This run uses the ASAP7 PDK with modified .lib files. The gates' delay, capacitance and power values were changed, so the results differ from those of the original ASAP7. The other PDK files (.lef, .gds, wire RC) are unchanged.

File: src/rtl/dtc_walk_ctrl.sv
`default_nettype none
// ============================================================================
// Module      : dtc_walk_ctrl
// Description : Table-driven decision-tree evaluator. The node table is held in
//               a 2**AW x ENTRY_W register file. Each accepted feature vector
//               walks the table from the root (address 0), reading one node per
//               cycle, until it reaches a leaf. The result is that leaf's
//               class word.
//               A walk that keeps hitting internal nodes is aborted once
//               MAX_DEPTH internal nodes have been traversed, and it then
//               reports an error.
// Ports       : clk, rst             - clock and asynchronous active-high reset
//               cfg_we/addr/wdata    - node table write port (only taken while idle)
//               busy                 - controller is not idle
//               in_valid/ready/data  - feature vector stream
//               out_valid/ready      - result handshake
//               out_data             - leaf class word (0 on error)
//               out_depth            - internal nodes traversed
//               out_err              - walk aborted at MAX_DEPTH
// Revision    : 1.0 - initial release
// ============================================================================
module dtc_walk_ctrl #(
    parameter int IN_W      = 11,
    parameter int OUT_W     = 11,
    parameter int AW        = 6,
    parameter int FW        = 4,
    parameter int MAX_DEPTH = 8,   // must fit the 4-bit out_depth
    parameter int ENTRY_W   = 1 + (((FW + 2*AW) > OUT_W) ? (FW + 2*AW) : OUT_W)
) (
    input  logic               clk,
    input  logic               rst,
    input  logic               cfg_we,
    input  logic [AW-1:0]      cfg_addr,
    input  logic [ENTRY_W-1:0] cfg_wdata,
    output logic               busy,
    input  logic               in_valid,
    output logic               in_ready,
    input  logic [IN_W-1:0]    in_data,
    output logic               out_valid,
    input  logic               out_ready,
    output logic [OUT_W-1:0]   out_data,
    output logic [3:0]         out_depth,
    output logic               out_err
);

    localparam logic [1:0] c_IDLE      = 2'd0;
    localparam logic [1:0] c_WALK      = 2'd1;
    localparam logic [1:0] c_DONE      = 2'd2;
    localparam int         c_NODES     = 2**AW;
    localparam logic [3:0] c_MAX_DEPTH = 4'(MAX_DEPTH);

    logic [1:0]         r_state;
    logic [AW-1:0]      r_ptr;
    logic [3:0]         r_depth;
    logic [IN_W-1:0]    r_data;
    logic [ENTRY_W-1:0] r_table [c_NODES];

    logic [ENTRY_W-1:0] w_entry;
    logic               w_leaf;
    logic [FW-1:0]      w_fidx;
    logic [AW-1:0]      w_true;
    logic [AW-1:0]      w_false;
    logic [2**FW-1:0]   w_fvec;
    logic               w_fbit;

    assign busy     = (r_state != c_IDLE);
    assign in_ready = (r_state == c_IDLE);

    // The node table is deliberately left out of reset so that a programmed
    // tree survives a reset. Writes are only honoured while idle, so the table
    // never changes under a walk in progress. A write that lands on the same
    // edge as an accept is still visible to the first WALK read.
    always_ff @(posedge clk) begin
        if (cfg_we && (r_state == c_IDLE)) begin
            r_table[cfg_addr] <= cfg_wdata;
        end
    end

    // Decode the node at the current pointer
    assign w_entry = r_table[r_ptr];
    assign w_leaf  = w_entry[ENTRY_W-1];
    assign w_fidx  = w_entry[FW+2*AW-1:2*AW];
    assign w_true  = w_entry[2*AW-1:AW];
    assign w_false = w_entry[AW-1:0];

    // Zero-extend the feature vector to the full index range. Feature indices
    // at or above IN_W then read as 0 without a separate range compare.
    always_comb begin
        w_fvec            = '0;
        w_fvec[IN_W-1:0]  = r_data;
    end
    assign w_fbit = w_fvec[w_fidx];

    always_ff @(posedge clk or posedge rst) begin
        if (rst) begin
            r_state   <= c_IDLE;
            r_ptr     <= '0;
            r_depth   <= '0;
            r_data    <= '0;
            out_valid <= 1'b0;
            out_data  <= '0;
            out_depth <= '0;
            out_err   <= 1'b0;
        end else begin
            case (r_state)
                c_IDLE: begin
                    if (in_valid) begin
                        r_data  <= in_data;
                        r_ptr   <= '0;
                        r_depth <= '0;
                        r_state <= c_WALK;
                    end
                end
                c_WALK: begin
                    if (w_leaf) begin
                        out_data  <= w_entry[OUT_W-1:0];
                        out_depth <= r_depth;
                        out_err   <= 1'b0;
                        out_valid <= 1'b1;
                        r_state   <= c_DONE;
                    end else if (r_depth == c_MAX_DEPTH) begin
                        // Another internal node after MAX_DEPTH hops means
                        // the table loops or is too deep, so the walk is abandoned.
                        out_data  <= '0;
                        out_depth <= c_MAX_DEPTH;
                        out_err   <= 1'b1;
                        out_valid <= 1'b1;
                        r_state   <= c_DONE;
                    end else begin
                        r_ptr   <= w_fbit ? w_true : w_false;
                        r_depth <= r_depth + 4'd1;
                    end
                end
                c_DONE: begin
                    // Return to IDLE first, so a new vector is only accepted
                    // on the following cycle.
                    if (out_ready) begin
                        out_valid <= 1'b0;
                        r_state   <= c_IDLE;
                    end
                end
                default: begin
                    r_state <= c_IDLE;
                end
            endcase
        end
    end

endmodule
`default_nettype wire

File: config.mk
export PLATFORM = asap7
export DESIGN_NAME = dtc_walk_ctrl
export DESIGN_NICKNAME = d
export VERILOG_FILES = /design/src/rtl/dtc_walk_ctrl.sv
export SDC_FILE = /design/constraint.sdc
export NUM_CORES = 1
export LEC_CHECK = 0
export BUFFER_PORTS_ARGS = -buffer_cell BUFx4_ASAP7_75t_R
export CAP_MARGIN = 15
export CORE_UTILIZATION = 57
export CORNER = TC
export DETAILED_ROUTE_END_ITERATION = 7
export PLACE_DENSITY_LB_ADDON = 0.12
export SLEW_MARGIN = 25
export SYNTH_ARGS = -nofsm -noshare
export SYNTH_HDL_FRONTEND = slang
export SYNTH_SLANG_ARGS = --single-unit
export TC_NLDM_LIB_FILES = /design/modified/asap7sc7p5t_AO_RVT_TT_nldm_211120.lib /design/modified/asap7sc7p5t_INVBUF_RVT_TT_nldm_220122.lib /design/modified/asap7sc7p5t_OA_RVT_TT_nldm_211120.lib /design/modified/asap7sc7p5t_SIMPLE_RVT_TT_nldm_211120.lib /design/modified/asap7sc7p5t_SEQ_RVT_TT_nldm_220123.lib
export TNS_END_PERCENT = 100
File: constraint.sdc
# times in ps, capacitances in fF
create_clock -name clk -period 688 [get_ports clk]
set_input_delay 103.2 -clock clk [delete_from_list [all_inputs] [get_ports clk]]
set_output_delay 103.2 -clock clk [all_outputs]
set_load 10 [all_outputs]
File: asap7_excerpts/config.mk
# Some lines of asap7/config.mk
# The design's config.mk overrides what is set with ?=.
export DONT_USE_CELLS          = *x1p*_ASAP7* *xp*_ASAP7*
export DONT_USE_CELLS          += SDF* ICG*
export IO_PLACER_H             ?= M4
export IO_PLACER_V             ?= M5
export MIN_ROUTING_LAYER       ?= M2
export MIN_CLK_ROUTING_LAYER   ?= M4
export MAX_ROUTING_LAYER       ?= M7
File: asap7_excerpts/tech.lef
# Some lines of asap7/lef/asap7_tech_1x_201209.lef
LAYER M2
  TYPE ROUTING ;
  DIRECTION HORIZONTAL ;
  WIDTH 0.018 ;
  PITCH 0.045 0.036 ;
END M2
LAYER M3
  TYPE ROUTING ;
  DIRECTION VERTICAL ;
  PITCH 0.036 ;
  WIDTH 0.018 ;
END M3
LAYER M4
  TYPE ROUTING ;
  DIRECTION HORIZONTAL ;
  PITCH 0.048 ;
  WIDTH 0.024 ;
END M4
LAYER M5
  TYPE ROUTING ;
  DIRECTION VERTICAL ;
  PITCH 0.048 ;
  WIDTH 0.024 ;
END M5
LAYER M6
  TYPE ROUTING ;
  DIRECTION HORIZONTAL ;
  PITCH 0.064 ;
  WIDTH 0.032 ;
END M6
LAYER M7
  TYPE ROUTING ;
  DIRECTION VERTICAL ;
  PITCH 0.064 ;
  WIDTH 0.032 ;
  TYPE ROUTING ;
  DIRECTION VERTICAL ;
END M7
# Some lines of asap7/lef/asap7sc7p5t_28_R_1x_220121a.lef
SITE asap7sc7p5t
  CLASS CORE ;
  SIZE 0.054 BY 0.270 ;
END asap7sc7p5t
File: asap7_excerpts/setRC.tcl
# Some lines of asap7/setRC.tcl
# Resistance in kohm and capacitance in fF, per um of wire. Final timing uses extracted values instead.
set_layer_rc -layer M2 -resistance 4.62311E-02 -capacitance 1.84542E-01
set_layer_rc -layer M3 -resistance 3.63251E-02 -capacitance 1.53955E-01
set_layer_rc -layer M4 -resistance 2.03083E-02 -capacitance 1.89434E-01
set_layer_rc -layer M5 -resistance 1.93005E-02 -capacitance 1.71593E-01
set_layer_rc -layer M6 -resistance 1.18619E-02 -capacitance 1.76146E-01
set_layer_rc -layer M7 -resistance 1.25311E-02 -capacitance 1.47030E-01
set_wire_rc -signal -resistance 3.23151E-02 -capacitance 1.73323E-01
set_wire_rc -clock -resistance 5.13971E-02 -capacitance 1.44549E-01
File: asap7_excerpts/modified/cells.lib
/* modified .lib: these are not the original PDK's values */
/* An excerpt, not the whole library; the values are the modified ones that the flow read. Cells:
   for some kinds of gate, the type with the most instances after synthesis of run 1. It also covers
   part of the worst setup path after layout of run 1. Delay tables are given for some arcs of that
   path, cut to the rows and columns near its slews and loads. Of an arc's conditions, only those
   that set its delay on the path are kept. Further tables are examples, with their first few index
   points only. All files have the units and conditions of the first. Other cells, attributes and
   tables are omitted. */
/* /design/modified/asap7sc7p5t_AO_RVT_TT_nldm_211120.lib (modified) */
library (asap7sc7p5t_AO_RVT_TT_nldm_211120) {
  delay_model : table_lookup;
  capacitive_load_unit (1,ff);
  leakage_power_unit : "1pW";
  time_unit : "1ps";
  voltage_unit : "1V";
  nom_voltage : 0.7;
  lu_table_template (delay_template_7x7_x1) {
    variable_1 : input_net_transition;
    variable_2 : total_output_net_capacitance;
  }
  power_lut_template (power_template_7x7_x1) {
    variable_1 : input_transition_time;
    variable_2 : total_output_net_capacitance;
  }
  cell (AO21x1_ASAP7_75t_R) {
    area : 0.08748;
    leakage_power () {
      value : 211.119;
    }
    pin (Y) {
      direction : output;
      function : "(A1 * A2) + (B)";
      max_capacitance : 46.08;
      internal_power () {
        related_pin : "B";
        when : "(!A1 * !A2)";
        rise_power (power_template_7x7_x1) {
          index_1 ("5, 10, 20");
          index_2 ("0.72, 1.44, 2.88");
          values ( \
            "0.0869219, 0.0904084, 0.0932627", \
            "0.0833443, 0.0866338, 0.0895931", \
            "0.079839, 0.0826113, 0.0863457" \
          );
        }
      }
    }
    pin (A1) {
      direction : input;
      capacitance : 0.633868;
      rise_capacitance : 0.633868;
      fall_capacitance : 0.624126;
    }
    pin (A2) {
      direction : input;
      capacitance : 0.649823;
      rise_capacitance : 0.649823;
      fall_capacitance : 0.649355;
    }
    pin (B) {
      direction : input;
      capacitance : 0.65064;
      rise_capacitance : 0.643541;
      fall_capacitance : 0.65064;
    }
  }
  cell (AO22x2_ASAP7_75t_R) {
    area : 0.1458;
    pin (Y) {
      direction : output;
      function : "(A1 * A2) + (B1 * B2)";
      max_capacitance : 92.16;
      timing () {
        related_pin : "A1";
        timing_sense : positive_unate;
        timing_type : combinational;
        when : "(A2 * !B1 * B2)";
        cell_fall (delay_template_7x7_x1) {
          index_1 ("20, 40, 80");
          index_2 ("1.44, 2.88, 5.76");
          values ( \
            "42.0274, 46.8614, 54.809", \
            "48.9504, 53.763, 61.8584", \
            "59.7058, 64.7917, 73.0041" \
          );
        }
      }
    }
    pin (A1) {
      direction : input;
      capacitance : 0.581621;
      rise_capacitance : 0.581621;
      fall_capacitance : 0.580429;
    }
    pin (A2) {
      direction : input;
      capacitance : 0.636893;
      rise_capacitance : 0.629412;
      fall_capacitance : 0.636893;
    }
    pin (B1) {
      direction : input;
      capacitance : 0.622564;
      rise_capacitance : 0.622564;
      fall_capacitance : 0.613028;
    }
    pin (B2) {
      direction : input;
      capacitance : 0.666776;
      rise_capacitance : 0.666742;
      fall_capacitance : 0.666776;
    }
  }
}
/* /design/modified/asap7sc7p5t_INVBUF_RVT_TT_nldm_220122.lib (modified) */
library (asap7sc7p5t_INVBUF_RVT_TT_nldm_211120) {
  lu_table_template (delay_template_7x7_x1) {
    variable_1 : input_net_transition;
    variable_2 : total_output_net_capacitance;
  }
  cell (BUFx2_ASAP7_75t_R) {
    area : 0.0729;
    leakage_power () {
      value : 226.467;
    }
    pin (Y) {
      direction : output;
      function : "A";
      max_capacitance : 92.16;
    }
    pin (A) {
      direction : input;
      capacitance : 0.544965;
      rise_capacitance : 0.544965;
      fall_capacitance : 0.544915;
    }
  }
  cell (BUFx6f_ASAP7_75t_R) {
    area : 0.1458;
    pin (Y) {
      direction : output;
      function : "A";
      max_capacitance : 184.32;
      timing () {
        related_pin : "A";
        timing_sense : positive_unate;
        timing_type : combinational;
        cell_rise (delay_template_7x7_x1) {
          index_1 ("40, 80, 160");
          index_2 ("5.76, 11.52");
          values ( \
            "29.6379, 34.3112", \
            "37.1735, 41.9282", \
            "47.199, 52.1957" \
          );
        }
      }
    }
    pin (A) {
      direction : input;
      capacitance : 1.22693;
      rise_capacitance : 1.22572;
      fall_capacitance : 1.22693;
    }
  }
  cell (INVx1_ASAP7_75t_R) {
    area : 0.04374;
    leakage_power () {
      value : 82.8773;
    }
    pin (Y) {
      direction : output;
      function : "!A";
      max_capacitance : 46.08;
    }
    pin (A) {
      direction : input;
      capacitance : 0.886497;
      rise_capacitance : 0.886497;
      fall_capacitance : 0.886095;
    }
  }
  cell (INVx8_ASAP7_75t_R) {
    area : 0.1458;
    pin (Y) {
      direction : output;
      function : "!A";
      max_capacitance : 368.64;
      timing () {
        related_pin : "A";
        timing_sense : negative_unate;
        timing_type : combinational;
        cell_fall (delay_template_7x7_x1) {
          index_1 ("20, 40");
          index_2 ("5.76, 11.52");
          values ( \
            "17.5068, 23.4546", \
            "22.8374, 31.0929" \
          );
        }
      }
    }
    pin (A) {
      direction : input;
      capacitance : 6.59312;
      rise_capacitance : 6.59312;
      fall_capacitance : 6.58925;
    }
  }
}
/* /design/modified/asap7sc7p5t_OA_RVT_TT_nldm_211120.lib (modified) */
library (asap7sc7p5t_OA_RVT_TT_nldm_211120) {
  lu_table_template (delay_template_7x7_x1) {
    variable_1 : input_net_transition;
    variable_2 : total_output_net_capacitance;
  }
  cell (OA211x2_ASAP7_75t_R) {
    area : 0.11664;
    leakage_power () {
      value : 224.993;
    }
    pin (Y) {
      direction : output;
      function : "(A1 * B * C) + (A2 * B * C)";
      max_capacitance : 92.16;
      timing () {
        related_pin : "C";
        timing_sense : positive_unate;
        timing_type : combinational;
        when : "(A1 * A2 * B)";
        cell_fall (delay_template_7x7_x1) {
          index_1 ("5, 10, 20");
          index_2 ("1.44, 2.88");
          values ( \
            "71.4212, 79.2472", \
            "74.5904, 82.462", \
            "81.2607, 89.1237" \
          );
        }
      }
    }
    pin (A1) {
      direction : input;
      capacitance : 0.502735;
      rise_capacitance : 0.497617;
      fall_capacitance : 0.502735;
    }
    pin (A2) {
      direction : input;
      capacitance : 0.532415;
      rise_capacitance : 0.532151;
      fall_capacitance : 0.532415;
    }
    pin (B) {
      direction : input;
      capacitance : 0.405626;
      rise_capacitance : 0.405626;
      fall_capacitance : 0.399175;
    }
    pin (C) {
      direction : input;
      capacitance : 0.416588;
      rise_capacitance : 0.416588;
      fall_capacitance : 0.407732;
    }
  }
}
/* /design/modified/asap7sc7p5t_SIMPLE_RVT_TT_nldm_211120.lib (modified) */
library (asap7sc7p5t_SIMPLE_RVT_TT_nldm_211120) {
  lu_table_template (delay_template_7x7_x1) {
    variable_1 : input_net_transition;
    variable_2 : total_output_net_capacitance;
  }
  power_lut_template (power_template_7x7_x1) {
    variable_1 : input_transition_time;
    variable_2 : total_output_net_capacitance;
  }
  cell (AND2x2_ASAP7_75t_R) {
    area : 0.08748;
    leakage_power () {
      value : 329.529;
    }
    pin (Y) {
      direction : output;
      function : "(A * B)";
      max_capacitance : 92.16;
    }
    pin (A) {
      direction : input;
      capacitance : 0.68149;
      rise_capacitance : 0.68149;
      fall_capacitance : 0.662845;
    }
    pin (B) {
      direction : input;
      capacitance : 0.742114;
      rise_capacitance : 0.741695;
      fall_capacitance : 0.742114;
    }
  }
  cell (AND2x4_ASAP7_75t_R) {
    area : 0.1458;
    pin (Y) {
      direction : output;
      function : "(A * B)";
      max_capacitance : 184.32;
      timing () {
        related_pin : "B";
        timing_sense : positive_unate;
        timing_type : combinational;
        cell_fall (delay_template_7x7_x1) {
          index_1 ("20, 40, 80");
          index_2 ("5.76, 11.52, 23.04");
          values ( \
            "42.6306, 50.8157, 66.3101", \
            "52.8526, 61.3712, 76.9314", \
            "67.3824, 76.2078, 92.0098" \
          );
        }
      }
    }
    pin (A) {
      direction : input;
      capacitance : 1.44218;
      rise_capacitance : 1.44218;
      fall_capacitance : 1.4102;
    }
    pin (B) {
      direction : input;
      capacitance : 1.39085;
      rise_capacitance : 1.38948;
      fall_capacitance : 1.39085;
    }
  }
  cell (NAND2x1_ASAP7_75t_R) {
    area : 0.08748;
    leakage_power () {
      value : 101.271;
    }
    pin (Y) {
      direction : output;
      function : "(!A) + (!B)";
      max_capacitance : 46.08;
      timing () {
        related_pin : "A";
        timing_sense : negative_unate;
        timing_type : combinational;
        cell_rise (delay_template_7x7_x1) {
          index_1 ("5, 10, 20");
          index_2 ("0.72, 1.44, 2.88");
          values ( \
            "16.1883, 20.8124, 29.8316", \
            "18.8643, 23.6402, 32.6293", \
            "24.5711, 29.257, 38.3574" \
          );
        }
      }
    }
    pin (A) {
      direction : input;
      capacitance : 1.42586;
      rise_capacitance : 1.42586;
      fall_capacitance : 1.37372;
    }
    pin (B) {
      direction : input;
      capacitance : 1.42608;
      rise_capacitance : 1.42393;
      fall_capacitance : 1.42608;
    }
  }
  cell (NOR2x1_ASAP7_75t_R) {
    area : 0.08748;
    leakage_power () {
      value : 111.605;
    }
    pin (Y) {
      direction : output;
      function : "(!A * !B)";
      max_capacitance : 46.08;
      timing () {
        related_pin : "A";
        timing_sense : negative_unate;
        timing_type : combinational;
        cell_rise (delay_template_7x7_x1) {
          index_1 ("5, 10, 20");
          index_2 ("0.72, 1.44, 2.88");
          values ( \
            "11.3953, 14.84, 21.6263", \
            "13.2414, 16.7134, 23.5349", \
            "16.1725, 20.0359, 26.894" \
          );
        }
      }
      internal_power () {
        related_pin : "B";
        rise_power (power_template_7x7_x1) {
          index_1 ("5, 10, 20");
          index_2 ("0.72, 1.44");
          values ( \
            "0.228081, 0.232551", \
            "0.22085, 0.227728", \
            "0.215885, 0.21955" \
          );
        }
      }
    }
    pin (A) {
      direction : input;
      capacitance : 1.13154;
      rise_capacitance : 1.08903;
      fall_capacitance : 1.13154;
    }
    pin (B) {
      direction : input;
      capacitance : 1.14941;
      rise_capacitance : 1.14941;
      fall_capacitance : 1.14662;
    }
  }
  cell (OR3x1_ASAP7_75t_R) {
    area : 0.08748;
    leakage_power () {
      value : 198.561;
    }
    pin (Y) {
      direction : output;
      function : "(A) + (B) + (C)";
      max_capacitance : 46.08;
    }
    pin (A) {
      direction : input;
      capacitance : 0.828113;
      rise_capacitance : 0.828113;
      fall_capacitance : 0.825177;
    }
    pin (B) {
      direction : input;
      capacitance : 0.774287;
      rise_capacitance : 0.75844;
      fall_capacitance : 0.774287;
    }
    pin (C) {
      direction : input;
      capacitance : 0.774687;
      rise_capacitance : 0.757362;
      fall_capacitance : 0.774687;
    }
  }
  cell (OR5x1_ASAP7_75t_R) {
    area : 0.11664;
    pin (Y) {
      direction : output;
      function : "(A) + (B) + (C) + (D) + (E)";
      max_capacitance : 46.08;
      timing () {
        related_pin : "D";
        timing_sense : positive_unate;
        timing_type : combinational;
        cell_fall (delay_template_7x7_x1) {
          index_1 ("20, 40, 80");
          index_2 ("1.44, 2.88, 5.76");
          values ( \
            "62.8471, 71.5818, 85.8114", \
            "67.1221, 75.8311, 90.0625", \
            "73.8134, 82.7244, 97.1147" \
          );
        }
      }
    }
    pin (A) {
      direction : input;
      capacitance : 0.723325;
      rise_capacitance : 0.723325;
      fall_capacitance : 0.721416;
    }
    pin (B) {
      direction : input;
      capacitance : 0.657534;
      rise_capacitance : 0.641418;
      fall_capacitance : 0.657534;
    }
    pin (C) {
      direction : input;
      capacitance : 0.655208;
      rise_capacitance : 0.638631;
      fall_capacitance : 0.655208;
    }
    pin (D) {
      direction : input;
      capacitance : 0.65609;
      rise_capacitance : 0.639857;
      fall_capacitance : 0.65609;
    }
    pin (E) {
      direction : input;
      capacitance : 0.708322;
      rise_capacitance : 0.690913;
      fall_capacitance : 0.708322;
    }
  }
  cell (TIEHIx1_ASAP7_75t_R) {
    area : 0.04374;
    leakage_power () {
      value : 1.39416;
    }
    pin (H) {
      direction : output;
      function : "1";
    }
  }
  cell (XNOR2x1_ASAP7_75t_R) {
    area : 0.17496;
    leakage_power () {
      value : 381.051;
    }
    pin (Y) {
      direction : output;
      function : "(A * B) + (!A * !B)";
      max_capacitance : 46.08;
      timing () {
        related_pin : "A";
        timing_sense : positive_unate;
        timing_type : combinational;
        when : "B";
        cell_rise (delay_template_7x7_x1) {
          index_1 ("5, 10");
          index_2 ("0.72, 1.44");
          values ( \
            "32.2119, 35.8432", \
            "34.6109, 38.0825" \
          );
        }
      }
    }
    pin (A) {
      direction : input;
      capacitance : 1.59554;
      rise_capacitance : 1.56068;
      fall_capacitance : 1.59554;
    }
    pin (B) {
      direction : input;
      capacitance : 1.59217;
      rise_capacitance : 1.58071;
      fall_capacitance : 1.59217;
    }
  }
}
/* /design/modified/asap7sc7p5t_SEQ_RVT_TT_nldm_220123.lib (modified) */
library (asap7sc7p5t_SEQ_RVT_TT_nldm_220123) {
  lu_table_template (delay_template_7x7) {
    variable_1 : input_net_transition;
    variable_2 : total_output_net_capacitance;
  }
  power_lut_template (passive_power_template_7x1) {
    variable_1 : input_transition_time;
  }
  cell (DFFASRHQNx1_ASAP7_75t_R) {
    area : 0.37908;
    pin (QN) {
      direction : output;
      function : "IQN";
      max_capacitance : 46.08;
      timing () {
        related_pin : "CLK";
        timing_sense : non_unate;
        timing_type : rising_edge;
        cell_rise (delay_template_7x7) {
          index_1 ("10, 20, 40");
          index_2 ("0.72, 1.44, 2.88, 5.76");
          values ( \
            "63.6128, 69.8347, 80.0765, 97.0061", \
            "67.6393, 73.882, 84.1127, 101.036", \
            "74.3342, 80.5578, 90.8016, 107.73" \
          );
        }
      }
    }
    pin (CLK) {
      direction : input;
      capacitance : 0.453641;
      rise_capacitance : 0.453641;
      fall_capacitance : 0.451874;
    }
    pin (D) {
      direction : input;
      capacitance : 0.550445;
      rise_capacitance : 0.550445;
      fall_capacitance : 0.54758;
    }
    pin (RESETN) {
      direction : input;
      capacitance : 0.724994;
      rise_capacitance : 0.724994;
      fall_capacitance : 0.722578;
    }
    pin (SETN) {
      direction : input;
      capacitance : 1.05786;
      rise_capacitance : 1.0557;
      fall_capacitance : 1.05786;
    }
    ff (IQN,IQNN) {
      clear : "!SETN";
      clocked_on : "CLK";
      next_state : "!D";
      preset : "!RESETN";
    }
  }
  cell (DFFHQNx1_ASAP7_75t_R) {
    area : 0.2916;
    leakage_power () {
      value : 413.527;
    }
    pin (QN) {
      direction : output;
      function : "IQN";
      max_capacitance : 46.08;
    }
    pin (CLK) {
      direction : input;
      capacitance : 0.465241;
      rise_capacitance : 0.464978;
      fall_capacitance : 0.465241;
      internal_power () {
        when : "(!D * !QN)";
        fall_power (passive_power_template_7x1) {
          index_1 ("5, 10");
          values ( \
            "0.952569, 0.946872" \
          );
        }
      }
    }
    pin (D) {
      direction : input;
      capacitance : 0.547646;
      rise_capacitance : 0.547646;
      fall_capacitance : 0.544592;
    }
    ff (IQN,IQNN) {
      clocked_on : "CLK";
      next_state : "!D";
    }
  }
}
(results with the modified .lib)
# After elaboration in Yosys (flattened, before gate mapping)
# Memories as Yosys holds them, arrays and structs flattened.
# Cells that the tools add are included.
[word_totals]
mem_bits_rw = 1088
mem_count = 1
input_bits = 39
wordCells = 57
reg_bits = 40
[op_classes]
n_mux = 27
n_eq_ne = 8
add_sub_neg = 1
magnitude_cmp = 1
reduce_logical = 11
[memory_table]
columns = ["memory", "words", "width", "read_ports", "rd_clocked_by_memory_dff", "write_ports", "line", "source"]
rows = [
  ["r_table", 64, 17, 1, 0, 1, "56", "logic [ENTRY_W-1:0] r_table [c_NODES];"],
]
[op_table]
columns = ["cell", "count"]
rows = [
  ["$mux W6", 4],
  ["$mux W11", 2],
  ["$mux W4", 5],
  ["$pmux W6 S2", 1],
  ["$mux W2", 4],
  ["$ne A2 B2 Y1 const B", 4],
  ["$pmux W4 S2", 1],
  ["$reduce_bool A2 Y1", 4],
  ["$mux W1", 7],
  ["$pmux W2 S3", 1],
  ["$reduce_and A3 Y1", 2],
  ["$lt A4 B5 Y1 const B", 1],
  ["$add A4 B1 Y4 const B", 1],
  ["$bmux W1 S4", 1],
  ["$eq A4 B4 Y1 const B", 1],
  ["$reduce_and A2 Y1", 2],
  ["$reduce_and A4 Y1", 1],
  ["$ne A3 B3 Y1 const B", 1],
  ["$eq A2 B1 Y1 const B", 1],
  ["$eq A2 B2 Y1 const B", 1],
  ["$logic_not A2 Y1", 1],
  ["$pmux W1 S2", 1],
  ["$logic_and A1 B1 Y1", 1],
]

# Depth between registers and ports, before layout
# Gate-level depths: netlist of run 1.
# An unclocked memory read counts as a cell.
[logic_depth]
word_depth = 7
depth_mapped = 16
depth_no_buf = 10

# Worst setup path before layout of run 1
# Ideal clock, no wire load.
[synth_path]
kind = "register to register"
start = "register r_state[0]"
end = "memory r_table[58][3] (netlist bit)"
setup_time_ps = 8.2
slack_ps = -61.6
stages_incl_launch_ff = 11
arrival_time_ps = 741.4
t_required_ps = 679.8
period_less_slack_ps = 749.6
cell_sequence = "DFFASRHQNx1 NAND2x1 INVx1 AND3x1 AND3x1 BUFx2 AND4x1 BUFx2 BUFx2 NOR2x1 AO21x1"
[synth_between]
elab_chain_len = 4
[synth_lines]
columns = ["element", "line", "source"]
rows = [
  ["start, declared", "52", "logic [1:0] r_state;"],
  ["start signal, assigned", "96", "r_state <= c_IDLE;"],
  ["start signal, assigned", "111", "r_state <= c_WALK;"],
  ["start signal, assigned", "120", "r_state <= c_DONE;"],
  ["$logic_not A2 Y1", "n/a", ""],
  ["named net in_ready", "37", "output logic in_ready,"],
  ["$logic_and A1 B1 Y1", "74", "if (cfg_we && (r_state == c_IDLE)) begin"],
  ["$mux W1", "74", ""],
  ["$mux W1 (implied by the code)", "75", "r_table[cfg_addr] <= cfg_wdata;"],
  ["end, declared", "56", ""],
]
# The timed path passes the listed nets, and every way through them passes these cells.

# Worst setup path in the final report of run 1
[layout_path]
start = "register r_ptr[2]"
end = "register r_ptr[5]"
[layout_between]
elab_chain_len = 7
word_cells_on_any_way = 9
classes_between = "eq/ne: 1; mux: 6; reduce/logical: 1; memory: 1"
[layout_lines]
columns = ["element", "line", "source"]
rows = [
  ["start, declared", "53", "logic [AW-1:0] r_ptr;"],
  ["start signal, assigned", "130", "r_ptr <= w_fbit ? w_true : w_false;"],
  ["$mem_v2 Z64 W17 *", "n/a", ""],
  ["$bmux W1 S4", "92", "assign w_fbit = w_fvec[w_fidx];"],
  ["$mux W1 (implied by the code)", "92", ""],
  ["$mux W6", "130", ""],
  ["$mux W6", "121", "end else if (r_depth == c_MAX_DEPTH) begin"],
  ["$mux W6", "115", "if (w_leaf) begin"],
  ["$pmux W6 S2", "105", "case (r_state)"],
]
# Mark *: on every way between the ends. The rest lies on a longest branch, timed or not. The select of a mux whose other input is x is not followed.
# A chain may end at the register's enable or synchronous reset.

# Use of the excerpt's cells after synthesis of run 1
[synth_cells_by_type]
columns = ["lib_cell", "count", "total_area_um2"]
rows = [
  ["AO21x1", 1280, 111.974],
  ["NOR2x1", 1097, 95.966],
  ["DFFHQNx1", 1088, 317.261],
  ["BUFx2", 506, 36.887],
  ["NAND2x1", 413, 36.129],
  ["INVx1", 399, 17.452],
  ["OA211x2", 395, 46.073],
  ["AND2x2", 211, 18.458],
  ["OR3x1", 177, 15.484],
  ["DFFASRHQNx1", 40, 15.163],
  ["OR5x1", 9, 1.050],
  ["BUFx6f", 8, 1.166],
  ["AND2x4", 5, 0.729],
  ["XNOR2x1", 1, 0.175],
  ["TIEHIx1", 1, 0.044],
  ["other types (33)", 488, 55.331],
  ["total", 6118, 769.343],
]

# Cell delays on the worst setup path of the routed design of run 1
# Extracted parasitics: loads include the wires, and delays are computed at the effective capacitance, not at the whole load.
[layout_path_start]
kind = "register to register"
launch_clock_arrival_ps = 124.4
[layout_path_arcs]
columns = ["lib_cell", "pins", "edge_in_out", "input_wire_delay_ps", "input_slew_ps", "fanout", "output_load_fF", "arc_delay_ps"]
rows = [
  ["DFFASRHQNx1", "CLK to QN", "rise to rise", 0.0, 19.9, 2, 2.75, 83.1],
  ["BUFx6f", "A to Y", "rise to rise", 0.3, 46.2, 5, 10.43, 33.4],
  ["INVx8", "A to Y", "rise to fall", 2.7, 25.5, 3, 3.48, 16.3],
  ["BUFx6f", "A to Y", "fall to fall", 0.2, 16.3, 13, 19.05, 30.0],
  ["AND2x2", "B to Y", "fall to fall", 5.8, 36.7, 2, 1.22, 46.8],
  ["OA211x2", "C to Y", "fall to fall", 0.1, 15.7, 1, 0.81, 74.9],
  ["OR5x1", "D to Y", "fall to fall", 0.1, 25.4, 1, 2.95, 72.7],
  ["AND5x2", "E to Y", "fall to fall", 1.0, 41.0, 7, 7.65, 82.9],
  ["OA21x2", "A2 to Y", "fall to fall", 2.0, 54.8, 1, 0.52, 67.9],
  ["AO32x2", "B2 to Y", "fall to fall", 0.0, 18.5, 2, 2.36, 58.1],
  ["AND2x4", "B to Y", "fall to fall", 0.3, 24.7, 7, 9.07, 49.3],
  ["AO22x2", "A1 to Y", "fall to fall", 1.1, 33.9, 1, 0.81, 44.7],
  ["AO221x1", "A2 to Y", "fall to fall", 0.1, 13.0, 1, 0.75, 43.2],
]
[layout_capture]
arrival_time_ps = 841.7
t_required_ps = 807.3
slack_ps = -34.4

(results with the modified .lib)
==> results.cfg, run 1 <==
[timing]
setup_violations = 10
period_needed_ps = 722
fmax_mhz = 1380
hold_violations = 0
slew_headroom_pct = 20.6
setup_slack_ps = -34.4
rsz0062_at_grt = true
maxSlewViolCount = 0
skew_ps = 16.1
whs_ps = 18.2
fin_crit_sh_pct = 105
tns_ps = -227
max_slew.worst_pin.slew_ps = 254

[critical_path]
crit_start = r_ptr[2]
r2r-end = r_ptr[5]
crit_type = reg2reg
worstPathRequired_ps = 807
cp.arrival_ps = 842
critPathMaxFanout = 13
reg2reg_setup_slack_ps = -34
r2r-start = r_ptr[2]
cp-end-kind = flip-flop
startpoint_type = flip-flop
reg2reg_depth = 12
critPathCapture = r_ptr[5]

[synthesis]
synth_flop_cell = DFFHQNx1
async_reset_ff_share_pct = 3.55
syn_avg_cell_area_um2 = 0.126
synth_top_area_share_pct = 41.2
synth_warnings = 1
seq_area_frac_synth_pct = 43.2
ys_types = 48
synth-seq-cells = 1128
synth.area.top_cells = DFFHQNx1 (41%), AO21x1 (15%), NOR2x1 (12%), OA211x2 (6.0%), BUFx2 (4.8%)
netlist_area_um2 = 769
synthCells = 6118
yosys.area.top_type = DFFHQNx1

[floorplanning]
io_pins = 58
coreArea_um2 = 1340
num_rows = 135
initial_core_util_pct = 57.6
die_area_um2 = 1500
die_y_um = 38.7
die_w_um = 38.7

[cells_and_area]
multi_input_comb_area_um2 = 375
antennaDiodeCount = 0
num-fill-cells = 6999
drive_above_1_share_pct = 20.7
fin_area_um2 = 809
area_delta_synth_final_pct = 5.18
final_cells = 6423
regArea_um2 = 332
nNetsFinal = 6075

[clocking]
cts_buffer_depth = 3
htree_levels = 2
cts_tree = built
clkLatencyLatePin_ps = 126
clock_sinks = 1128
cts_root_buffer = BUFx8
clk_transition_reported_paths_ps = 20
cts_buffers = 59

[power_and_ir_drop]
power.density_nw_per_um2 = 13300
peakVddDrop_v = 0.00600
p_leak_nw = 1220
p_total_w = 0.0107

[placed_design]
place_area_um2 = 774
gp_congestion = 0.603
dpl.cell_count = 6264
dp_hpwl_mm = 11.4
port_buffers = 57

[run]
cap_violations = 0

[global_routing]
grt_max_degree = 85
grt_usage_pct = 14.1
grt_pass1_vias = 44200
grt_pass1_wl_mm = 26.4
gr-total-overflow = 0

[route]
wl_m3_mm = 8.96
remaining_drc_errors = 0
wl_per_cell_um = 2.84
drtAntennaViolNets = 0
drt_iter0_drc = 1479
routed_via_density = 8.17
dr_total_vias = 52400
wl_m2_mm = 7.09
totalWireLength_mm = 18.3
drt_pass1_iterations = 4
dr_wl_m4_mm = 1.96

[hold_path]
min_path_type = in2reg
worstHoldStart = out_ready

[run_status]
status = complete, but fails checks
violations = setup timing
[cell usage after synthesis (40+ instances only)]
library cell,number
BUFx2,506
OR3x1,177
NOR2x1,1097
AND2x2,211
BUFx3,52
DFFASRHQNx1,40
INVx1,399
AO21x1,1280
OA211x2,395
NAND2x1,413
AND3x1,126
OA21x2,75
OAI21x1,74
DFFHQNx1,1088
[critical path: stages, from the launching register on]
cell         delay [ps]
DFFASRHQNx1          83
BUFx6f               33
INVx8                16
BUFx6f               30
AND2x2               47
OA211x2              75
OR5x1                73
AND5x2               83
OA21x2               68
AO32x2               58
AND2x4               49
AO22x2               45
AO221x1              43
[final cells by class]
type,count,area share (%)
well taps,338,1.22
clock inverters,26,0.168
repair buffers,404,5.91
inverters,403,2.27
flip-flops and latches,1128,41.1
multi-input cells,4000,46.3
clock buffers,84,2.84
tie cells,40,0.216
[power breakdown]
group,switching (W),leakage (nW),internal [W],total (W)
sequential,0.000540,445,0.00494,0.00548
clock,0.000681,61.3,0.00104,0.00172
combinational,0.00161,710,0.00193,0.00354
total,0.00283,1220,0.00791,0.0107
[per-layer routing]
metal / GRT usage [%] / vias to the layer above / share of wire, %
M1: - / 20000 / -
M5: 1.46 / 0 / 1.4
M2: 35.2 / 29200 / 39
M6: 0 / 0 / 0
M4: 2.46 / 197 / 11
M7: 0 / - / 0
M3: 29.4 / 2999 / 49
[worst min path at each step]
stage,slack (ps),to,depth (start not counted)
after floorplan,80,out_depth[0],1
after CTS,8,r_state[1],3
final,18,r_state[1],3
after global placement,82,out_depth[2],1
after global routing,8,r_state[1],3
after detailed placement,84,out_data[6],1
[placed cells by master (no fill, tap or decap), types with 62 or more instances in the layout]
master,n
DFFHQNx1,1088
BUFx6f,89
AND2x2,205
INVx1,409
OA211x2,395
BUFx4,62
BUFx3,215
AO21x1,1280
BUFx16f,67
AND3x1,122
NAND2x1,405
NOR2x1,1096
OAI21x1,74
OR3x1,177
OA21x2,75
[kinds of logic (layout without fill, tap and decap cells)]
group           Yosys count  count (layout)  synth area share, %
simple gates           2076            2077                 23.8
compound gates         1922            1922                 24.7
flops                  1128            1128                 43.2
buf+inv                 990             917                 8.26
other cells               1              40              0.00569
xor+xnor                  1               1               0.0227
[stage by stage]
| stage | utilization (%) | setup WS (ps) |
|---|---|---|
| after floorplan | - | 0.169 |
| after global placement | 57.9 | -35.1 |
| after detailed placement | 57.9 | -37.3 |
| after CTS | 60.0 | -10.1 |
| after global routing | 60.5 | -39.9 |
| final | 60.5 | -34.4 |
[state kept, by name, summed over array words and instances, names as in the netlist]
name and flops:
r_data 11, r_table 1088, out_valid 1, r_depth 4, out_err 1, r_state 2
out_depth 4, r_ptr 6, out_data 11
[repair_timing]
item                                    CTS  global route
setup buffers                            15            24
hold buffers                              0             0
cloned                                    2             7
pin swaps                                21            62
resized for setup                        37            60
endpoints found under the setup margin   16            21
Power figures use the tool's default switching activity.
==> inputs of run 2 (changes only) <==
--- a/config.mk
+++ b/config.mk
@@ -7,10 +7,11 @@
 export LEC_CHECK = 0
 export BUFFER_PORTS_ARGS = -buffer_cell BUFx4_ASAP7_75t_R
 export CAP_MARGIN = 15
-export CORE_UTILIZATION = 57
+export CORE_UTILIZATION = 45
 export CORNER = TC
 export DETAILED_ROUTE_END_ITERATION = 7
 export PLACE_DENSITY_LB_ADDON = 0.12
+export RECOVER_POWER = 50
 export SLEW_MARGIN = 25
 export SYNTH_ARGS = -nofsm -noshare
 export SYNTH_HDL_FRONTEND = slang
(results with the modified .lib)
==> run 2 against run 1 <==
The flow still finishes with violations (setup timing). Critical path type unchanged. Critical path depth unchanged. Non-clock buffer count increased by 4. Clock skew is 1.8 ps higher. Highest routed layer unchanged. Worst hold slack better by 0.15 ps. Fmax down 3.9%. Combinational power about the same.
==> results.cfg, run 2 (synthesis gave the netlist of run 1 again) <==
[run_status]
status = complete, but fails checks
violations = setup timing

[floorplanning]
coreArea_um2 = 1700
die_w_um = 43.3
initial_core_util_pct = 45.4
num_rows = 152
io_pins = 58
die_area_um2 = 1880
die_y_um = 43.3

[cells_and_area]
fin_area_um2 = 811
final_common_cell = AO21x1
area_delta_synth_final_pct = 5.36
final_cell_mix = AO21x1 (1277), NOR2x1 (1097), DFFHQNx1 (1088), INVx1 (412), NAND2x1 (406)
largest_register_ffs = 1088
regMostFlops = r_table
drive_above_1_share_pct = 20.8
nNetsFinal = 6080
antennaDiodeCount = 0
top_regs = r_table (1088), out_data (11), r_data (11)
num-fill-cells = 8689

[hold_path]
hold-path-endpoint = r_state[1]
hold-path-cell-count = 3
worstHoldStart = out_ready
min_path_type = in2reg

[timing]
setup_slack_ps = -63.8
skew_ps = 17.9
setup_violations = 18
rsz0062_at_grt = true
max_slew.worst_pin.slew_ps = 272
hold_violations = 0
fmax_mhz = 1330
slew_headroom_pct = 15.0
fin_crit_sh_pct = 109
period_needed_ps = 752
maxSlewViolCount = 0

[global_routing]
grt_usage_pct = 11.9
grt_pass1_wl_mm = 27.9
m3_usage_pct = 23.5
gr-total-overflow = 0
grt_use_m4_pct = 1.93
grt_max_degree = 65
grt_pass1_vias = 44200
globalRoutem2Util_pct = 31.2
busiest_layer = M2

[clocking]
cts_buffers = 61
cts_tree = built
cts-hold-fix-buffers = 0
clk_transition_reported_paths_ps = 21
clkLatencyLatePin_ps = 132
clock_sinks = 1128
cts_buffer_depth = 3
cts_root_buffer = BUFx8
htree_levels = 2

[placed_design]
port_buffers = 57
gp_congestion = 0.581
place_area_um2 = 777
dp_hpwl_mm = 12.5

[route]
wl_per_cell_um = 3.00
drt_pass1_iterations = 4
routed_via_density = 8.05
remaining_drc_errors = 0
drt_iter0_drc = 1158
totalWireLength_mm = 19.4
dr_total_vias = 52100
drtAntennaViolNets = 0

[critical_path]
worstPathRequired_ps = 799
reg2reg_setup_slack_ps = -64
crit_start = r_ptr[1]
cp.arrival_ps = 863
r2r-start = r_ptr[1]
crit_type = reg2reg
startpoint_type = flip-flop
critPathMaxFanout = 47
cp-end-kind = flip-flop
reg2reg_depth = 12
r2r-end = r_ptr[3]

[power_and_ir_drop]
seqPwrFrac_pct = 50.8
p_comb_share_pct = 32.8
internal_power_w = 0.00794
power.density_nw_per_um2 = 13300
switching_share_pct = 26.4
p_leak_nw = 1210
peakVddDrop_v = 0.00429
pwr-share-clk_pct = 16.5
p_switching_w = 0.00285
p_total_w = 0.0108

[run]
cap_violations = 0
-- run 2: cell types whose count changed in the layout (fill, tap and decap cells not counted), moves of 4 or more --
cell	delta
BUFx10	+5
BUFx12f	+4
INVx2	-5
BUFx2	+66
BUFx3	-48
BUFx6f	+6
BUFx4	-22
-- run 2: worst max-delay path by stage --
stage	to
floorplan	out_depth[3]
global placement	r_ptr[1]
detailed placement	r_ptr[4]
CTS	r_ptr[3]
global route	r_ptr[3]
finish	r_ptr[3]
-- run 2: metal layers --
metal	up-vias	routed length (um)
M1	20100	-
M4	167	1510
M2	29500	8530
M5	0	262
M7	-	0
M6	0	0
M3	2447	9090
-- run 2: what timing repair did --
action,in CTS,in global routing
gates cloned,4,2
gates resized for setup,29,59
pin swaps,34,58
setup buffers,21,17
setup endpoints to repair,23,28
-- run 2: power groups by stage --
stage | Clock [W] | Sequential, W | Combinational (W)
2_1_floorplan | 0 | 0.00556 | 0.00283
3_3_place_gp | 0 | 0.00561 | 0.00338
3_5_place_dp | 0 | 0.00561 | 0.00339
4_1_cts | 0.00179 | 0.00548 | 0.00347
5_1_grt | 0.00185 | 0.00551 | 0.00367
6_report | 0.00178 | 0.00548 | 0.00353
-- run 2: metrics by stage --
step / setup TNS, ps / utilization (%) / instances / hold WS [ps] / setup WS [ps]
global placement: -187 / 45.9 / 6318 / 83.1 / -33.2
detailed placement: -196 / 45.9 / 6318 / 83.8 / -26.0
global route: -922 / 47.8 / 6473 / 8.66 / -56.3
finish: -375 / 47.8 / 6473 / 18.4 / -63.8
CTS: -117 / 47.6 / 6457 / 2.76 / -22.0
floorplan: 0 / - / 6157 / 79.8 / 0.169
-- run 2: final cells by class --
class	instances	area (um2)	area share (%)
well taps	381	11.1	1.37
multi-input cells	3999	374	46.2
inverters	403	18.4	2.27
clock buffers	88	24.0	2.97
clock inverters	26	1.62	0.200
flip-flops and latches	1128	332	41.0
repair buffers	408	47.0	5.80
tie cells	40	1.75	0.216
-- run 2: worst max-delay path, stage by stage, from the launching register on --
cell	delay [ps]
DFFASRHQNx1	91
BUFx6f	36
BUFx6f	25
BUFx12f	21
OA211x2	131
OR3x1	46
AND3x1	39
OR3x1	54
OA211x2	99
NOR2x1	26
AND3x1	50
AOI22x1	22
AO31x2	33
==> inputs of run 3 (changes only) <==
--- a/config.mk
+++ b/config.mk
@@ -7,7 +7,7 @@
 export LEC_CHECK = 0
 export BUFFER_PORTS_ARGS = -buffer_cell BUFx4_ASAP7_75t_R
 export CAP_MARGIN = 15
-export CORE_UTILIZATION = 45
+export CORE_UTILIZATION = 57
 export CORNER = TC
 export DETAILED_ROUTE_END_ITERATION = 7
 export PLACE_DENSITY_LB_ADDON = 0.12
(results with the modified .lib)
==> run 3 against run 2 <==
The run still ends with setup timing unresolved. Final cell count down 0.77%. Count of clock-buffer cells in the layout down 4. Power down 0.69%. Clock skew down 1.3 ps.
==> results.cfg, run 3 (synthesis gave the netlist of run 1 again) <==
[run_status]
status = complete, but fails checks
violations = setup timing

[route]
drt_pass1_iterations = 4
drtAntennaViolNets = 0
highest_layer = M5
remaining_drc_errors = 0
drt_iter0_drc = 1453
totalWireLength_mm = 18.3
wl_m2_mm = 7.11
wl_per_cell_um = 2.85
wl_m3_mm = 8.98
routed_via_density = 8.21
dr_total_vias = 52700
dr_wl_m4_mm = 1.94

[floorplanning]
die_area_um2 = 1500
num_rows = 135
coreArea_um2 = 1340
die_y_um = 38.7
initial_core_util_pct = 57.6
die_w_um = 38.7
io_pins = 58

[power_and_ir_drop]
p_comb_share_pct = 32.9
p_leak_nw = 1210
p_switching_w = 0.00283
seqPwrFrac_pct = 51.1
internal_power_w = 0.00789
peakVddDrop_v = 0.00586
switching_share_pct = 26.4
pwr-share-clk_pct = 16.0
power.density_nw_per_um2 = 13300

[clocking]
htree_levels = 2
cts_tree = built
cts_root_buffer = BUFx8
cts_buffer_depth = 3
clkLatencyLatePin_ps = 127
cts_buffers = 59
clk_transition_reported_paths_ps = 20
clock_sinks = 1128

[cells_and_area]
antennaDiodeCount = 0
num-fill-cells = 7041
largest_register_ffs = 1088
area_delta_synth_final_pct = 4.91
regMostFlops = r_table
drive_above_1_share_pct = 20.7
final_cell_mix = AO21x1 (1280), NOR2x1 (1096), DFFHQNx1 (1088), INVx1 (411), NAND2x1 (405)
fin_area_um2 = 807
final_common_cell = AO21x1
top_regs = r_table (1088), out_data (11), r_data (11)
nNetsFinal = 6075
final_core_util_pct = 60.4

[timing]
skew_ps = 16.5
period_needed_ps = 720
max_slew.worst_pin.slew_ps = 259
maxSlewViolCount = 0
setup_slack_ps = -31.8
fin_crit_sh_pct = 105
slew_headroom_pct = 19.2
hold_violations = 0
fmax_mhz = 1390
rsz0062_at_grt = true
setup_violations = 10

[critical_path]
cp.arrival_ps = 839
critPathBufInv = 5
cp_top_family = compound AO/OA/AOI/OAI gates
cp-end-kind = flip-flop
slowest_delay_ps = 90
crit_chain = BUFx10 -> CKINVDCx14 -> BUFx6f -> BUFx3 -> BUFx6f -> NAND2x1 -> OA211x2 -> OR5x1 -> OA211x2 -> AO21x1 -> AND2x2 -> AND2x4 -> AO22x2 -> AO221x1
crit_type = reg2reg
startpoint_type = flip-flop
cp_slowest_cell = OA211x2
critPathMaxFanout = 12
worstPathRequired_ps = 807

[placed_design]
gp_congestion = 0.603
dp_hpwl_mm = 11.4
dpl_worst_slack_ps = -37.3
port_buffers = 57
place_area_um2 = 774

[hold_path]
min_path_type = in2reg

[global_routing]
grt_usage_pct = 14.1
grt_max_degree = 85
grt_pass1_wl_mm = 26.4
gr-total-overflow = 0
grt_pass1_vias = 44200

[run]
cap_violations = 0
==> run 3: worst paths after layout <==
check                         endpoint  cells after the start         from  slack (ps)
hold / removal              r_state[1]                      3    out_ready          18
max in group asynchronous     r_ptr[4]                      3          rst         576
min in group asynchronous      out_err                      3          rst          49
setup / recovery              r_ptr[5]                     14     r_ptr[0]         -32
hold reg to reg            out_data[6]                      1  out_data[6]          83
setup reg to reg              r_ptr[5]                     14     r_ptr[0]         -32
==> run 3: layer usage <==
metal / vias up / GRT usage (%)
M3: 3022 / 29.4
M6: 0 / 0
M7: - / 0
M5: 0 / 1.46
M1: 20000 / -
M4: 191 / 2.46
M2: 29500 / 35.2
==> run 3: timing repair <==
| action | in CTS | in global routing |
|---|---|---|
| hold buffers | 0 | 0 |
| pin swaps | 21 | 62 |
| endpoints found under the setup margin | 16 | 21 |
| setup buffers | 15 | 24 |
| cloned | 2 | 7 |
| gates resized for setup | 37 | 60 |
==> run 3: layout make-up <==
cell class,count,area [um2],area share (%)
Tie cell,40,1.75,0.217
Timing Repair Buffer,404,45.7,5.66
Inverter,403,18.4,2.27
Clock buffer,84,23.0,2.85
Sequential cell,1128,332,41.2
Multi-Input combinational cell,4000,375,46.4
Tap cell,338,9.86,1.22
Clock inverter,26,1.36,0.168
==> run 3: tightest hold or removal path: stages <==
cell and delay (ps):
BUFx4 23, OR3x1 21, NAND2x1 13
==> run 3: power groups by stage <==
stage | sequential [W] | clock (W) | combinational [W]
floorplan | 0.00556 | 0 | 0.00283
global placement | 0.00560 | 0 | 0.00334
detailed placement | 0.00560 | 0 | 0.00336
CTS | 0.00548 | 0.00172 | 0.00342
global route | 0.00550 | 0.00178 | 0.00364
finish | 0.00548 | 0.00172 | 0.00352
==> run 3: stage by stage <==
step	power, W	hold WS (ps)	setup TNS, ps	instances
6_report	0.0107	17.8	-225	6423
5_1_grt	0.0109	8.16	-305	6423
4_1_cts	0.0106	8.08	-38.3	6390
3_5_place_dp	0.00896	84.2	-289	6264
3_3_place_gp	0.00895	82.2	-237	6264
2_1_floorplan	0.00839	79.8	0	6157
